### config.mk
export PLATFORM = asap7
export DESIGN_NAME = mem_initiator
export DESIGN_NICKNAME = d
export VERILOG_FILES = /design/src/rtl/mem_initiator.sv
export SDC_FILE = /design/constraint.sdc
export NUM_CORES = 1
export LEC_CHECK = 0
export ABC_AREA = 1
export BUFFER_PORTS_ARGS = -buffer_cell BUFx4_ASAP7_75t_R
export CAP_MARGIN = 20
export CORE_MARGIN = 1
export CORE_UTILIZATION = 52
export CORNER = TC
export CTS_CLUSTER_DIAMETER = 10
export DETAILED_ROUTE_END_ITERATION = 10
export PLACE_DENSITY = 0.93
export SLEW_MARGIN = 25
export SYNTH_ARGS = -nofsm -noshare
export SYNTH_HDL_FRONTEND = slang
export SYNTH_SLANG_ARGS = --single-unit
### constraint.sdc
# times in ps, capacitances in fF
create_clock -name clk -period 580 [get_ports clk]
set_clock_uncertainty 5 [all_clocks]
set_input_delay 58 -clock clk [delete_from_list [all_inputs] [get_ports clk]]
set_output_delay 58 -clock clk [all_outputs]
set_load 1 [all_outputs]
### src/rtl/mem_initiator.sv
// Load/store initiator between an RV32I core and a stalling data memory.
// It takes one request at a time, checks funct3 and alignment, and gives
// each legal request a single-cycle strobe. It then follows the memory's
// stall handshake, or times out, and returns a one-cycle response.
module mem_initiator #(
  parameter int TIMEOUT = 15
) (
  input  logic        clk,
  input  logic        reset,
  input  logic        req_valid,
  output logic        req_ready,
  input  logic        req_we,
  input  logic [2:0]  req_funct3,
  input  logic [31:0] req_addr,
  input  logic [31:0] req_wdata,
  output logic        resp_valid,
  output logic [31:0] resp_rdata,
  output logic [1:0]  resp_err,
  output logic        busy,
  output logic [31:0] mem_addr,
  output logic [31:0] mem_write_data,
  output logic        mem_memread,
  output logic        mem_memwrite,
  output logic [3:0]  mem_sign_mask,
  input  logic [31:0] mem_read_data,
  input  logic        mem_clk_stall
);

  localparam logic [2:0] S_IDLE    = 3'd0;
  localparam logic [2:0] S_ISSUE   = 3'd1;
  localparam logic [2:0] S_WAIT_HI = 3'd2;
  localparam logic [2:0] S_WAIT_LO = 3'd3;
  localparam logic [2:0] S_RESP    = 3'd4;

  localparam logic [1:0] ERR_OK       = 2'b00;
  localparam logic [1:0] ERR_MISALIGN = 2'b01;
  localparam logic [1:0] ERR_ILLEGAL  = 2'b10;
  localparam logic [1:0] ERR_TIMEOUT  = 2'b11;

  localparam int            CW  = $clog2(TIMEOUT + 1);
  localparam logic [CW-1:0] TMO = CW'(TIMEOUT);

  logic [2:0]    state, state_next;
  logic [CW-1:0] cnt, cnt_inc;
  logic          timeout_hit;
  logic          accept, issue_go;
  logic          dec_legal, dec_misal;
  logic [3:0]    dec_mask;
  logic          we_q;
  logic [1:0]    err_next;
  logic [31:0]   rdata_next;

  assign accept = req_valid & req_ready;

  // Decode funct3 into the memory width/sign mask and check alignment.
  always_comb begin
    // NOTE: every always_comb output gets a default first, so no path can infer a latch.
    dec_legal = 1'b1;
    dec_mask  = 4'b0000;
    if (req_we) begin
      case (req_funct3)
        3'b000:  dec_mask = 4'b0001;
        3'b001:  dec_mask = 4'b0011;
        3'b010:  dec_mask = 4'b0111;
        default: dec_legal = 1'b0;
      endcase
    end else begin
      case (req_funct3)
        3'b000:  dec_mask = 4'b1001;
        3'b001:  dec_mask = 4'b1011;
        3'b010:  dec_mask = 4'b0111;
        3'b100:  dec_mask = 4'b0001;
        3'b101:  dec_mask = 4'b0011;
        default: dec_legal = 1'b0;
      endcase
    end
    // Byte accesses can never be misaligned.
    dec_misal = ((dec_mask[2:0] == 3'b011) && req_addr[0]) ||
                ((dec_mask[2:0] == 3'b111) && (req_addr[1:0] != 2'b00));
  end

  // Saturating next count; reaching TIMEOUT ends the wait.
  always_comb begin
    cnt_inc     = (cnt == TMO) ? cnt : cnt + 1'b1;
    timeout_hit = (cnt_inc == TMO);
  end

  // Next state, plus the error code and read data that go with entering RESP.
  always_comb begin
    state_next = state;
    err_next   = ERR_OK;
    rdata_next = '0;
    case (state)
      S_IDLE: begin
        if (accept) begin
          if (!dec_legal) begin
            state_next = S_RESP;
            err_next   = ERR_ILLEGAL;
          end else if (dec_misal) begin
            state_next = S_RESP;
            err_next   = ERR_MISALIGN;
          end else begin
            state_next = S_ISSUE;
          end
        end
      end
      S_ISSUE: state_next = S_WAIT_HI;
      S_WAIT_HI: begin
        if (timeout_hit) begin
          state_next = S_RESP;
          err_next   = ERR_TIMEOUT;
        end else if (mem_clk_stall) begin
          state_next = S_WAIT_LO;
        end
      end
      S_WAIT_LO: begin
        // A completing memory wins over a timeout on the same cycle.
        if (!mem_clk_stall) begin
          state_next = S_RESP;
          rdata_next = we_q ? 32'h0 : mem_read_data;
        end else if (timeout_hit) begin
          state_next = S_RESP;
          err_next   = ERR_TIMEOUT;
        end
      end
      S_RESP:  state_next = S_IDLE;
      default: state_next = S_IDLE;
    endcase
  end

  assign issue_go = (state == S_IDLE) && (state_next == S_ISSUE);

  // State register, wait counter and captured request direction.
  always_ff @(posedge clk or posedge reset) begin
    if (reset) begin
      state <= S_IDLE;
      cnt   <= '0;
      we_q  <= 1'b0;
    end else begin
      // NOTE: state registers use non-blocking assignments so every flop samples pre-edge values.
      state <= state_next;
      if (state == S_ISSUE) begin
        cnt <= '0;
      end else if ((state == S_WAIT_HI) || (state == S_WAIT_LO)) begin
        cnt <= cnt_inc;
      end
      if (accept) begin
        we_q <= req_we;
      end
    end
  end

  // Memory side: address/data/mask load once per legal request and hold; strobes last one cycle.
  always_ff @(posedge clk or posedge reset) begin
    if (reset) begin
      mem_addr       <= '0;
      mem_write_data <= '0;
      mem_sign_mask  <= '0;
      mem_memread    <= 1'b0;
      mem_memwrite   <= 1'b0;
    end else begin
      mem_memread  <= issue_go & ~req_we;
      mem_memwrite <= issue_go & req_we;
      if (issue_go) begin
        mem_addr       <= req_addr;
        mem_write_data <= req_wdata;
        mem_sign_mask  <= dec_mask;
      end
    end
  end

  // Core side: response pulse with its result, plus the ready and busy flags.
  always_ff @(posedge clk or posedge reset) begin
    if (reset) begin
      resp_valid <= 1'b0;
      resp_err   <= ERR_OK;
      resp_rdata <= '0;
      busy       <= 1'b0;
      req_ready  <= 1'b1;
    end else begin
      resp_valid <= (state_next == S_RESP);
      busy       <= (state_next != S_IDLE);
      req_ready  <= (state_next == S_IDLE);
      if (state_next == S_RESP) begin
        resp_err   <= err_next;
        resp_rdata <= rdata_next;
      end
    end
  end

endmodule
## Word level (Yosys, flattened, before mapping)

Cells that the tools add are included.

| word-level totals | value |
|---|---|
| flip-flop bits (word level) | 115 |
| input port bits | 104 |
| output and inout bits | 107 |
| word-level logic and storage cells | 70 |

| operators by class | value |
|---|---|
| $add $sub $neg | 1 |
| eq/ne operators | 13 |
| mux-type cells | 26 |
| bitwise gates (word level) | 4 |
| reduce and logical (&&, ||, !) cells | 13 |

Operators with widths:

| kind | count |
|---|---|
| 32-bit 2-to-1 mux | 3 |
| 3-bit 2-to-1 mux | 7 |
| 4-bit one-hot mux with 5 select lines | 1 |
| 4-bit 2-to-1 mux | 4 |
| 3-bit by 2-bit equality test with 1-bit output, second input constant | 4 |
| 3-bit equality test, second input constant | 4 |
| 3-bit one-hot mux with 4 select lines | 1 |
| 3-bit by 1-bit equality test with 1-bit output, second input constant | 3 |
| 3-bit zero test | 3 |
| 3-bit one-hot mux with 3 select lines | 1 |
| 4-bit equality test, second input constant | 2 |
| 2-bit 2-to-1 mux | 4 |
| 2-bit one-hot mux with 3 select lines | 1 |
| 5-bit OR reduction | 1 |
| 4-bit by 1-bit adder with 4-bit output, second input constant | 1 |
| 1-bit 2-to-1 mux | 4 |
| 2-bit nonzero test | 2 |
| 1-bit bitwise AND | 3 |
| 1-bit logical AND | 3 |
| 3-bit nonzero test | 1 |
| 3-bit OR reduction | 1 |
| 1-bit logical OR | 2 |
| 1-bit NOT | 1 |

## Depth between registers and ports, before layout

Gate-level depths: netlist (run 1).

| logic depth | value |
|---|---|
| word-level depth | 13 |
| mapped depth | 9 |
| gate-level depth less buffers | 9 |

## Least setup slack after synthesis (run 1)

OpenSTA, ideal clock, no wires.

| timing path | value |
|---|---|
| path kind | input -> register |
| from | input port req_funct3[1] |
| to | register mem_addr[0] |
| setup time | 25.7 ps |
| arrival time | 240.4 ps |
| data required time | 549.3 ps |
| path slack | 308.9 ps |
| stages | 9 |
| path buffers | 3 |
| path through | BUFx6f -> XOR2x1 -> NAND2x2 -> INVx2 -> NAND2x2 -> NAND2x2 -> BUFx12f -> BUFx12f -> OAI21x1 |

| on the way | value |
|---|---|
| word-level cells in the longest chain between the ends | 12 |
| elaborated cells between the ends (all ways) | 24 |
| classes of those cells | 7 x eq/ne; 10 x mux; 7 x reduce/logical |

RTL lines:

| item | RTL line | source |
|---|---|---|
| start, declared | 13 | `input logic [2:0] req_funct3,` |
| 3-bit equality test, or another cell as far along | 68 | `case (req_funct3)` |
| 4-bit one-hot mux with 5 select lines / 3-bit one-hot mux with 3 select lines (equally long branches) | 68, 61 |  |
| 4-bit 2-to-1 mux | 60 | `if (req_we) begin` |
| 3-bit by 2-bit equality test with 1-bit output / 3-bit equality test (equally long branches) | 78, 79 |  |
| 1-bit logical AND (on tied branches) | 78, 79 |  |
| 1-bit logical OR | 78 | `dec_misal = ((dec_mask[2:0] == 3'b011) && req_addr[0]) \|\|` |
| 3-bit 2-to-1 mux | 99 | `end else if (dec_misal) begin` |
| 3-bit 2-to-1 mux (*) | 96 | `if (!dec_legal) begin` |
| 3-bit 2-to-1 mux (*) | 95 | `if (accept) begin` |
| 3-bit one-hot mux with 4 select lines (*) | 93 | `case (state)` |
| 3-bit by 1-bit equality test with 1-bit output (*) | 131 | `assign issue_go = (state == S_IDLE) && (state_next == S_ISSUE);` |
| 1-bit logical AND (*) | 131 |  |
| end signal, assigned | 165 | `mem_addr <= req_addr;` |
| end, declared | 20 | `output logic [31:0] mem_addr,` |

Mark *: on every way between the ends. The rest lies on a longest branch, timed or not.
A chain may end at the register's enable or synchronous reset.

## Worst setup path after layout (run 1)

| timing path | value |
|---|---|
| from | register state[0] |
| to | register mem_write_data[28] |

| on the way | value |
|---|---|
| word-level cells in the longest chain between the ends | 5 |
| elaborated cells between the ends (all ways) | 12 |
| classes of those cells | 4 x eq/ne; 6 x mux; 2 x reduce/logical |

RTL lines:

| item | RTL line | source |
|---|---|---|
| start, declared | 43 | `logic [2:0] state, state_next;` |
| start signal, assigned | 141 | `state <= state_next;` |
| 3-bit 2-to-1 mux (on tied branches) | 121, 112 |  |
| 3-bit 2-to-1 mux (on tied branches) | 118, 109 |  |
| 3-bit one-hot mux with 4 select lines | 93 |  |
| 3-bit by 1-bit equality test with 1-bit output | 131 |  |
| 1-bit logical AND (*) | 131 |  |
| end signal, assigned | 166 | `mem_write_data <= req_wdata;` |
| end, declared | 21 | `output logic [31:0] mem_write_data,` |

Marked as above.

==> implementation parameters, run 1 <==
Parameter                              Value

Run status
  Status    finished clean

Clocking
  Insertion delay of the later-clocked pin in the worst-skew pair    81 ps
  TritonCTS clock tree    built
  CTS clk-pin slew, worst paths    13 ps
  Gates resized, CTS repair    0
  Clock H-tree levels    4
  CTS buffer count    17
  Clk sink count    114
  Bufs on Longest Clock Path    2
  CTS root buffer    BUFx4_ASAP7_75t_R

Routing
  Vias after detailed routing    6272
  Detail Route Antenna Nets    0
  M3 WL post-DR    890 µm
  Via density    5.67
  Wirelength, routed    1.87 mm
  DR iter-0 viols    85
  Post-detailed-route DRC marker count    0
  Routed wl M4    287 µm
  Routed length on M2    592 µm
  Routed wirelength normalized by instance count    1.69 µm
  First drt pass iteration count    4

STA
  Unrepaired setup endpoints after global routing    no
  Worst-Margin Slew    227 ps
  Setup slack after layout    206 ps
  Final worst path period need    374 ps
  Relative slew margins    0.290
  Setup TNS    0 ps
  F_max    2670 MHz
  Final-report setup violation count    0
  Final hold violation count    0
  Pins Over Slew Limit    0
  Final worst path period share    0.645
  Worst hold margin    5.83 ps

Finish
  Area growth from synthesis to final layout    47.3%
  Post-Route Utilization    0.774
  Most common library cell in the layout ignoring fill and taps    BUFx4_ASAP7_75t_R
  Ratio of cells with drive above 1 in the final layout    0.352
  Final Net Count    1105
  Highest-count cells in the layout ignoring fill and taps    BUFx4_ASAP7_75t_R, INVx1_ASAP7_75t_R, DFFASRHQNx1_ASAP7_75t_R, TIEHIx1_ASAP7_75t_R, NAND2x1_ASAP7_75t_R
  Area of all placed cells without fillers    120 µm²
  Number of diodes    0
  Count of fill cells added during filler insertion    686
  Footprint of the flip-flops and latches    43.2 µm²
  Area occupied by multi-input gates    26.8 µm²

Setup path
  Crit Path Max Fanout    84
  Startpoint Class    register
  Required time of the critical path    634 ps
  Critical-path top delay cell    BUFx10_ASAP7_75t_R
  Largest incremental delay on the critical path    78 ps
  Crit Path Category    register to register
  Cell-by-cell trace of the critical path    AND3x1 -> NAND2x1 -> NOR2x2 -> NAND2x2 -> BUFx10 -> NAND2x1 -> OAI21x1
  Critical Path End Type    register
  Data arrival time of the critical path    427 ps
  Crit-path leading delay family    simple AND/OR/NAND/NOR gates
  Critical path buffer and inverter count    1
  Crit-path most repeated cell    NAND2x1_ASAP7_75t_R

Flow run
  Max-cap check violation count    0

Yosys
  Largest area contributor in the netlist    DFFASRHQNx1_ASAP7_75t_R
  Synth Cell Area    81.4 µm²
  Count of synthesis-stage warnings from yosys    1
  Fraction of the yosys area taken by sequential cells    0.531
  Post-synthesis cell type count    25
  Compound-Gate Fraction of Synth Area    0.168
  Area share of and/or/nand/nor cells after synthesis    0.159
  Yosys top cell area share    0.531
  Cell types with the largest area share after synthesis    DFFASRHQNx1_ASAP7_75t_R, OAI21x1_ASAP7_75t_R, NAND2x1_ASAP7_75t_R, INVx1_ASAP7_75t_R, BUFx12f_ASAP7_75t_R
  Share of the synthesized netlist area taken by xor and xnor gates    0.00215
  #FFs+latches synth    114
  Post-synthesis cell count    582
  Mean cell area of the mapped netlist    0.140 µm²
  Largest family of logic cells by synthesized area    compound AO/OA/AOI/OAI gates
  Adder-cell share of the synthesized area    0

Placed design
  Setup slack after placement    199 ps
  Post-detailed-placement half-perimeter wirelength    1.28 mm
  Total placed instance area    108 µm²
  Port bufs    210
  Final estimated routing congestion in global placement    0.567

Power and ir drop
  Clock group share of total power    0.218
  Power share of the combinational group    0.437
  Register share of total power    0.345
  Power density of the placed cells    10300 nW/µm²
  Int Power    825 µW
  Leakage power summed over all cells    0.0905 µW
  Switch share    0.335
  Sw Pwr    416 µW
  Maximum ir drop on the vdd rail    2820 µV

Global route
  Maximum number of pins on one net before global-route repair    85
  Total overflow reported by the global router    0
  Via count of the first global-routing pass    6222
  Wire length of the first global-routing pass    2.99 mm
  Total global-route track usage    0.111

Die
  Die width    14.5 µm
  Vertical extent of the die    14.5 µm
  Initial core utilization    0.526
  IO Pins    211
  DIE AREA    211 µm²
  Row count    46
  Placeable core area    155 µm²

Worst hold path
  Class of the tightest hold or removal check    input port to register
synth_stat cells:
master,number
AO22x1_ASAP7_75t_R,3
NAND2x1_ASAP7_75t_R,113
OAI21x1_ASAP7_75t_R,103
NOR3x1_ASAP7_75t_R,1
XOR2x1_ASAP7_75t_R,1
AOI21x1_ASAP7_75t_R,3
BUFx12f_ASAP7_75t_R,5
AOI22x1_ASAP7_75t_R,1
TIEHIx1_ASAP7_75t_R,1
OR3x1_ASAP7_75t_R,3
OA21x2_ASAP7_75t_R,3
AND2x2_ASAP7_75t_R,2
AO21x1_ASAP7_75t_R,5
BUFx4f_ASAP7_75t_R,4
NAND3x1_ASAP7_75t_R,1
NOR2x2_ASAP7_75t_R,1
NAND2x2_ASAP7_75t_R,6
BUFx6f_ASAP7_75t_R,7
NOR2x1_ASAP7_75t_R,11
BUFx2_ASAP7_75t_R,3
DFFASRHQNx1_ASAP7_75t_R,114
INVx1_ASAP7_75t_R,181
BUFx3_ASAP7_75t_R,3
AND3x1_ASAP7_75t_R,4
INVx2_ASAP7_75t_R,3
layer usage:
metal | part of all wire | vias up | track usage
M7 | 0 | - | 0
M3 | 0.48 | 510 | 0.220
M4 | 0.15 | 109 | 0.0628
M5 | 0.051 | 2 | 0.0423
M6 | 0 | 0 | 0
M2 | 0.32 | 3247 | 0.225
M1 | - | 2404 | -
what timing repair did:
item	in CTS	in global routing
hold buffers	93	2
setup buffers	0	0
endpoints found under the setup margin	0	0
endpoints found under the hold margin	93	2
power groups by stage:
stage | logic, µW | clock network, µW | registers [µW]
2_1_floorplan | 314 | 0 | 426
5_1_grt | 571 | 280 | 435
6_report | 542 | 270 | 429
3_5_place_dp | 528 | 0 | 432
4_1_cts | 542 | 272 | 428
3_3_place_gp | 521 | 0 | 430
cells by family (layout without fill, tap and decap cells):
| logic type | Yosys count | in the layout |
|---|---|---|
| AO/OA/AOI/OAI | 118 | 118 |
| XOR/XNOR | 1 | 1 |
| buffers and inverters | 206 | 525 |
| flip-flops | 114 | 114 |
| other | 1 | 114 |
| AND/OR/NAND/NOR | 142 | 142 |
worst register-to-register path: stages, from the launching register on:
cell and delay, ps:
DFFASRHQNx1_ASAP7_75t_R 75, AND3x1_ASAP7_75t_R 29, NAND2x1_ASAP7_75t_R 20, NOR2x2_ASAP7_75t_R 22, NAND2x2_ASAP7_75t_R 66, BUFx10_ASAP7_75t_R 80
NAND2x1_ASAP7_75t_R 41, OAI21x1_ASAP7_75t_R 12
final timing paths:
check	slack (ps)	depth (start not counted)	startpoint	end
max	206	7	state[0]	mem_write_data[28]
min	6	3	req_addr[1]	mem_addr[1]
max reg2reg	206	7	state[0]	mem_write_data[28]
min reg2reg	51	1	resp_rdata[11]	resp_rdata[11]
max in group asynchronous	410	3	reset	mem_addr[27]
min in group asynchronous	8	2	reset	resp_rdata[2]
registers in the layout (all words and copies together) (netlist names):
name / flops
busy: 1
resp_rdata: 32
req_ready: 1
mem_sign_mask: 4
mem_write_data: 32
mem_memwrite: 1
resp_err: 2
resp_valid: 1
we_q: 1
cnt: 4
mem_memread: 1
state: 2
mem_addr: 32
per-stage QoR:
step           total power [µW]  std cells
3_3_place_gp                950        979
3_5_place_dp                960        979
6_report                   1240       1106
5_1_grt                    1290       1106
2_1_floorplan               739        695
4_1_cts                    1240       1104
final cells by class:
| class | count | area share |
|---|---|---|
| Multi-Input combinational cell | 261 | 0.223 |
| Clock buffer | 26 | 0.0405 |
| Tie cell | 114 | 0.0416 |
| Clock inverter | 6 | 0.00389 |
| Inverter | 184 | 0.0677 |
| Timing Repair Buffer | 309 | 0.240 |
| Tap cell | 92 | 0.0224 |
| Sequential cell | 114 | 0.360 |
(Power assumes the default switching activity.)
==> run 2, diff against run 1 <==
--- a/config.mk
+++ b/config.mk
@@ -5,11 +5,11 @@
 export SDC_FILE = /design/constraint.sdc
 export NUM_CORES = 1
 export LEC_CHECK = 0
-export ABC_AREA = 1
+export ABC_AREA = 0
 export BUFFER_PORTS_ARGS = -buffer_cell BUFx4_ASAP7_75t_R
 export CAP_MARGIN = 20
 export CORE_MARGIN = 1
-export CORE_UTILIZATION = 52
+export CORE_UTILIZATION = 51
 export CORNER = TC
 export CTS_CLUSTER_DIAMETER = 10
 export DETAILED_ROUTE_END_ITERATION = 10
==> constraint.sdc (replaced) <==
# times in ps, capacitances in fF
create_clock -name clk -period 359 [get_ports clk]
set_clock_uncertainty 5 [all_clocks]
set_input_delay 35.9 -clock clk [delete_from_list [all_inputs] [get_ports clk]]
set_output_delay 35.9 -clock clk [all_outputs]
set_load 1 [all_outputs]
==> implementation parameters, run 2 <==
Parameter                              Value

STA
  Unrepaired setup endpoints after global routing    no
  Final-report setup violation count    0 (unchanged)
  Setup TNS    0 ps (unchanged)
  F_max    3330 MHz (+24%)
  Pins Over Slew Limit    0 (unchanged)
  Final worst path period share    0.837 (+0.192)
  Final worst path period need    300 ps (-73.4 ps)
  Worst-Margin Slew    182 ps (-45.7 ps)
  Relative slew margins    0.432 (+0.143)
  Final hold violation count    0 (unchanged)

Clocking
  Clk sink count    114 (unchanged)
  Post-CTS setup buffer count    0 (unchanged)
  Clock H-tree levels    4 (unchanged)
  Post-CTS Hold Buffers    182 (+96%)
  Gates resized, CTS repair    0 (unchanged)
  CTS buffer count    17 (unchanged)
  TritonCTS clock tree    built
  CTS root buffer    BUFx4_ASAP7_75t_R
  Bufs on Longest Clock Path    2 (unchanged)
  Insertion delay of the later-clocked pin in the worst-skew pair    81 ps (about the same)
  CTS clk-pin slew, worst paths    14 ps (about the same)

Finish
  Registers with the most flip-flops    mem_addr (32), mem_write_data (32), resp_rdata (32)
  Count of fill cells added during filler insertion    443 (-35%)
  Highest-count cells in the layout ignoring fill and taps    BUFx4_ASAP7_75t_R, BUFx2_ASAP7_75t_R, INVx1_ASAP7_75t_R, DFFASRHQNx1_ASAP7_75t_R, TIEHIx1_ASAP7_75t_R
  Final Net Count    1108 (+0.27%)
  Most common library cell in the layout ignoring fill and taps    BUFx4_ASAP7_75t_R
  Area growth from synthesis to final layout    64.0%
  Ratio of cells with drive above 1 in the final layout    0.522 (+0.170)
  Number of diodes    0 (unchanged)

Setup path
  Startpoint Class    register
  Required time of the critical path    415 ps (-219 ps)
  Crit Path Max Fanout    39 (-54%)
  Data arrival time of the critical path    356 ps (-71 ps)
  Crit Path Category    register to register
  Critical Path End Type    register

Die
  Vertical extent of the die    14.0 µm (-3.7%)
  Row count    44 (-4.3%)
  Placeable core area    142 µm² (-8.5%)
  DIE AREA    195 µm² (-7.3%)
  Die width    14.0 µm (-3.7%)
  Initial core utilization    0.516 (-0.00976)
  IO Pins    211 (unchanged)

Yosys
  Ys flop type    DFFASRHQNx1_ASAP7_75t_R
  Synth Cell Area    73.1 µm² (-10%)
  Fraction of the yosys area taken by sequential cells    0.591 (+0.0602)
  Cell types with the largest area share after synthesis    DFFASRHQNx1_ASAP7_75t_R, OA21x2_ASAP7_75t_R, AO21x1_ASAP7_75t_R, INVx1_ASAP7_75t_R, AO32x1_ASAP7_75t_R
  Async S/R FF share, synth    1.00 (unchanged)
  Post-synthesis cell type count    27 (+8.0%)
  Yosys top cell area share    0.591 (+0.0602)
  Count of synthesis-stage warnings from yosys    1 (unchanged)
  Most used standard cells in the synthesized netlist    INVx1_ASAP7_75t_R, DFFASRHQNx1_ASAP7_75t_R, OA21x2_ASAP7_75t_R
  Largest area contributor in the netlist    DFFASRHQNx1_ASAP7_75t_R
  Post-synthesis cell count    488 (-16%)
  Mean cell area of the mapped netlist    0.150 µm² (+7.1%)
  Most frequently used cell type in the post-synthesis netlist    INVx1_ASAP7_75t_R
  #FFs+latches synth    114 (unchanged)

Global route
  Wire length of the first global-routing pass    3.43 mm (+15%)
  Via count of the first global-routing pass    6798 (+9.3%)
  Total global-route track usage    0.138 (+0.0268)
  Maximum number of pins on one net before global-route repair    57 (-33%)
  Total overflow reported by the global router    0 (unchanged)

Routing
  Detail Route Antenna Nets    0 (unchanged)
  Wirelength, routed    2.25 mm (+20%)
  Via density    6.47 (+14%)
  Post-detailed-route DRC marker count    0 (unchanged)
  Routed wirelength normalized by instance count    2.03 µm (+20%)
  DR iter-0 viols    166 (+95%)
  Vias after detailed routing    7154 (+14%)
  First drt pass iteration count    4 (unchanged)

Placed design
  Port bufs    210 (unchanged)
  Post-detailed-placement half-perimeter wirelength    1.33 mm (+3.3%)
  Final estimated routing congestion in global placement    0.582 (+2.6%)

Power and ir drop
  Overall power of the completed layout    2130 µW (+72%)
  Power density of the placed cells    17800 nW/µm² (+72%)
  Leakage power summed over all cells    0.0922 µW (+1.9%)
  Maximum ir drop on the vdd rail    5710 µV (+100%)

Worst hold path
  Class of the tightest hold or removal check    input port to asynchronous set/reset pin

Run status
  Status    finished clean

Flow run
  Max-cap check violation count    0 (unchanged)
==> run 2: metrics by stage <==
step	util	hold WS (ps)	setup slack [ps]	std cells	cell area, µm²
after global placement	0.708	57.6	45.1	876	100
after global routing	0.846	0.823	50.6	1105	120
final	0.846	1.93	58.5	1105	120
after floorplan	-	28.0	100	601	78.1
after CTS	0.838	-19.2	62.9	1090	119
after detailed placement	0.708	58.4	38.0	876	100
==> run 2: report_power, final <==
part / switching, µW / internal, µW / total, µW
Clock: 158 / 276 / 433
Sequential: 71.9 / 631 / 703
Combinational: 403 / 591 / 994
==> run 2: final cells by class <==
| cell class | count | area [µm²] | share of cell area |
|---|---|---|---|
| clock inverter | 6 | 0.467 | 0.00389 |
| clock buffer | 26 | 4.78 | 0.0399 |
| tie | 114 | 4.99 | 0.0416 |
| sequential | 114 | 43.2 | 0.360 |
| multi-input combinational | 217 | 21.7 | 0.181 |
| tap | 88 | 2.57 | 0.0214 |
| timing repair buffer | 416 | 36.8 | 0.307 |
| inverter | 124 | 5.47 | 0.0456 |
==> run 2: worst paths after layout <==
kind / endpoint / startpoint / cells past startpoint / slack (ps)
max in group asynchronous: mem_write_data[1] / reset / 4 / 212
min in group clk: state[0] / mem_clk_stall / 3 / 4
worst max register to register: mem_sign_mask[2] / resp_valid / 4 / 59
worst min register to register: cnt[0] / cnt[0] / 1 / 62
worst min-delay path: mem_addr[8] / reset / 3 / 2
worst max-delay path: mem_sign_mask[2] / resp_valid / 4 / 59
==> run 2: logic make-up after synthesis <==
logic type | synth area share
xor+xnor | 0.00239
compound gates | 0.252
other cells | 0.000598
flops | 0.591
simple gates | 0.0423
buf+inv | 0.112
==> run 2: critical path: stages, from the launching register on <==
cell and delay (ps):
DFFASRHQNx1_ASAP7_75t_R 77, AND5x1_ASAP7_75t_R 62, BUFx3_ASAP7_75t_R 60, AND5x1_ASAP7_75t_R 53, AO21x2_ASAP7_75t_R 19
==> run 2: layer usage <==
metal | wire length (µm) | part of all wire | up-vias | track usage
M1 | - | - | 2516 | -
M2 | 632 | 0.28 | 3725 | 0.273
M3 | 1140 | 0.51 | 762 | 0.291
M4 | 348 | 0.15 | 147 | 0.0556
M5 | 124 | 0.055 | 2 | 0.0554
M6 | 0 | 0 | 2 | 0
M7 | 4 | 0.0018 | - | 0.00266
==> run 3, diff against run 2 <==
==> constraint.sdc (replaced) <==
# times in ps, capacitances in fF
create_clock -name clk -period 290 [get_ports clk]
set_clock_uncertainty 5 [all_clocks]
set_input_delay 29 -clock clk [delete_from_list [all_inputs] [get_ports clk]]
set_output_delay 29 -clock clk [all_outputs]
set_load 1 [all_outputs]
==> implementation parameters, run 3 (synthesis gave the netlist of run 2 again) <==
Parameter                              Value

Run status
  Status    finished clean

Die
  Initial core utilization    0.516 (unchanged)
  Vertical extent of the die    14.0 µm (unchanged)
  DIE AREA    195 µm² (unchanged)
  IO Pins    211 (unchanged)
  Placeable core area    142 µm² (unchanged)
  Die width    14.0 µm (unchanged)
  Row count    44 (unchanged)

Finish
  Fin cells    1113 (+0.72%)
  Number of diodes    0 (unchanged)
  Count of fill cells added during filler insertion    466 (+5.2%)
  Final Net Count    1116 (+0.72%)
  Area growth from synthesis to final layout    65.3%
  Highest-count cells in the layout ignoring fill and taps    BUFx4_ASAP7_75t_R, BUFx2_ASAP7_75t_R, INVx1_ASAP7_75t_R, DFFASRHQNx1_ASAP7_75t_R, TIEHIx1_ASAP7_75t_R
  Registers with the most flip-flops    mem_addr (32), mem_write_data (32), resp_rdata (32)
  Ratio of cells with drive above 1 in the final layout    0.526 (+0.00373)
  Post-Route Utilization    0.853 (+0.00689)
  Most common library cell in the layout ignoring fill and taps    BUFx4_ASAP7_75t_R

STA
  Final worst path period need    281 ps (-19.5 ps)
  Final worst path period share    0.969 (+0.132)
  Unrepaired setup endpoints after global routing    no
  Relative slew margins    0.581 (+0.149)
  Final hold violation count    0 (unchanged)
  Setup TNS    0 ps (unchanged)
  Pins Over Slew Limit    0 (unchanged)
  F_max    3560 MHz (+6.9%)
  Worst-Margin Slew    134 ps (-47.6 ps)
  Setup slack after layout    8.99 ps (-49.5 ps)
  Final-report setup violation count    0 (unchanged)

Clocking
  Clock H-tree levels    4 (unchanged)
  Post-CTS setup buffer count    0 (unchanged)
  Bufs on Longest Clock Path    2 (unchanged)
  CTS buffer count    17 (unchanged)
  CTS clk-pin slew, worst paths    15 ps (about the same)
  Clk sink count    114 (unchanged)
  TritonCTS clock tree    built
  CTS root buffer    BUFx4_ASAP7_75t_R
  Insertion delay of the later-clocked pin in the worst-skew pair    81 ps (about the same)

Routing
  Detail Route Antenna Nets    0 (unchanged)
  Routed wirelength normalized by instance count    2.24 µm (+10%)
  Vias after detailed routing    7348 (+2.7%)
  Via density    6.60 (+2.0%)
  Wirelength, routed    2.49 mm (+11%)
  First drt pass iteration count    5 (+1)
  Post-detailed-route DRC marker count    0 (unchanged)
  DR iter-0 viols    179 (+7.8%)

Placed design
  Final estimated routing congestion in global placement    0.579 (-0.50%)
  Number of cells after detailed placement    880 (+0.46%)
  Port bufs    210 (unchanged)
  Setup slack after placement    4.93 ps (-33.1 ps)
  Post-detailed-placement half-perimeter wirelength    1.36 mm (+2.3%)

Worst hold path
  Class of the tightest hold or removal check    input port to asynchronous set/reset pin

Global route
  Total overflow reported by the global router    0 (unchanged)
  Total global-route track usage    0.140 (+0.00206)
  Wire length of the first global-routing pass    3.47 mm (+1.0%)
  Maximum number of pins on one net before global-route repair    57 (unchanged)
  Via count of the first global-routing pass    6868 (+1.0%)

Power and ir drop
  Sw Pwr    820 µW (+30%)
  Overall power of the completed layout    2680 µW (+26%)
  Int Power    1860 µW (+24%)
  Power density of the placed cells    22200 nW/µm² (+25%)
  Clock group share of total power    0.205 (+0.002)
  Power share of the combinational group    0.471 (+0.005)
  Register share of total power    0.324 (-0.006)
  Maximum ir drop on the vdd rail    6640 µV (+16%)
  Leakage power summed over all cells    0.0939 µW (+1.8%)
  Switch share    0.306 (+0.00929)

Setup path
  Origin of the critical flop-to-flop path    cnt[1]
  RR Endpoint    resp_err[1]
  Required time of the critical path    357 ps (-58 ps)
  Data arrival time of the critical path    348 ps (-8 ps)
  Crit Path Category    register to register
  Startpoint Class    register
  Critical path launch point    cnt[1]
  Critical Path End Type    register
  Crit Path Max Fanout    36 (-7.7%)
  Reg-to-reg slack, setup    9 ps (-50 ps)
  Capture point of the critical path    resp_err[1]
  Register-to-Register Path Depth    5 (+1)

Flow run
  Max-cap check violation count    0 (unchanged)
[run 3: changes by cell type in the layout (fill, tap and decap cells not counted), sizes merged]
cell / delta
BUF: +5
INV: +3
[run 3: how the worst min path moves through the flow]
| stage | start | to | slack (ps) | cells after the start |
|---|---|---|---|---|
| after detailed placement | req_we | mem_memread | 51 | 2 |
| after floorplan | req_we | mem_memread | 21 | 1 |
| after global placement | req_we | mem_memread | 51 | 2 |
| after global routing | req_we | mem_memread | 0.4 | 4 |
| after CTS | req_wdata[26] | mem_write_data[26] | -26 | 2 |
| final | reset | mem_addr[2] | 1 | 4 |
[run 3: power groups by stage]
stage	Clock (µW)	Sequential (µW)	Combinational (µW)
2_1_floorplan	0	858	686
3_3_place_gp	0	864	1140
3_5_place_dp	0	868	1170
4_1_cts	544	859	1220
5_1_grt	565	877	1310
6_report	551	868	1260
[run 3: final cells by class]
class	instances	area [µm²]	share of cell area
sequential	114	43.2	0.357
timing repair buffer	424	37.6	0.311
multi-input combinational	217	21.7	0.179
inverter	124	5.47	0.0452
tie	114	4.99	0.0412
clock buffer	23	4.56	0.0377
tap	88	2.57	0.0212
clock inverter	9	0.787	0.00651
[run 3: metrics by stage]
step	cell area (µm²)	hold slack [ps]
2_1_floorplan	78.1	21.1
3_3_place_gp	101	50.6
3_5_place_dp	101	51.4
4_1_cts	120	-25.8
5_1_grt	121	0.410
6_report	121	1.21
[run 3: layer usage]
| metal | share of wire | vias up | routed length [µm] | global-route usage |
|---|---|---|---|---|
| M1 | - | 2530 | - | - |
| M6 | 0 | 0 | 0 | 0 |
| M2 | 0.27 | 3799 | 670 | 0.270 |
| M5 | 0.052 | 0 | 129 | 0.0533 |
| M3 | 0.53 | 873 | 1320 | 0.311 |
| M7 | 0 | - | 0 | 0 |
| M4 | 0.15 | 146 | 372 | 0.0496 |
[run 3: repair_timing]
item,in CTS,in global routing
endpoints found under the hold margin,137,10
gates resized for setup,0,0
hold buffers,184,17
[run 3: critical path, stage by stage (launching register included)]
cell and delay, ps:
DFFASRHQNx1_ASAP7_75t_R 70, OR3x1_ASAP7_75t_R 47, AND2x2_ASAP7_75t_R 28, OR2x2_ASAP7_75t_R 54, AND2x2_ASAP7_75t_R 41, AO21x1_ASAP7_75t_R 22
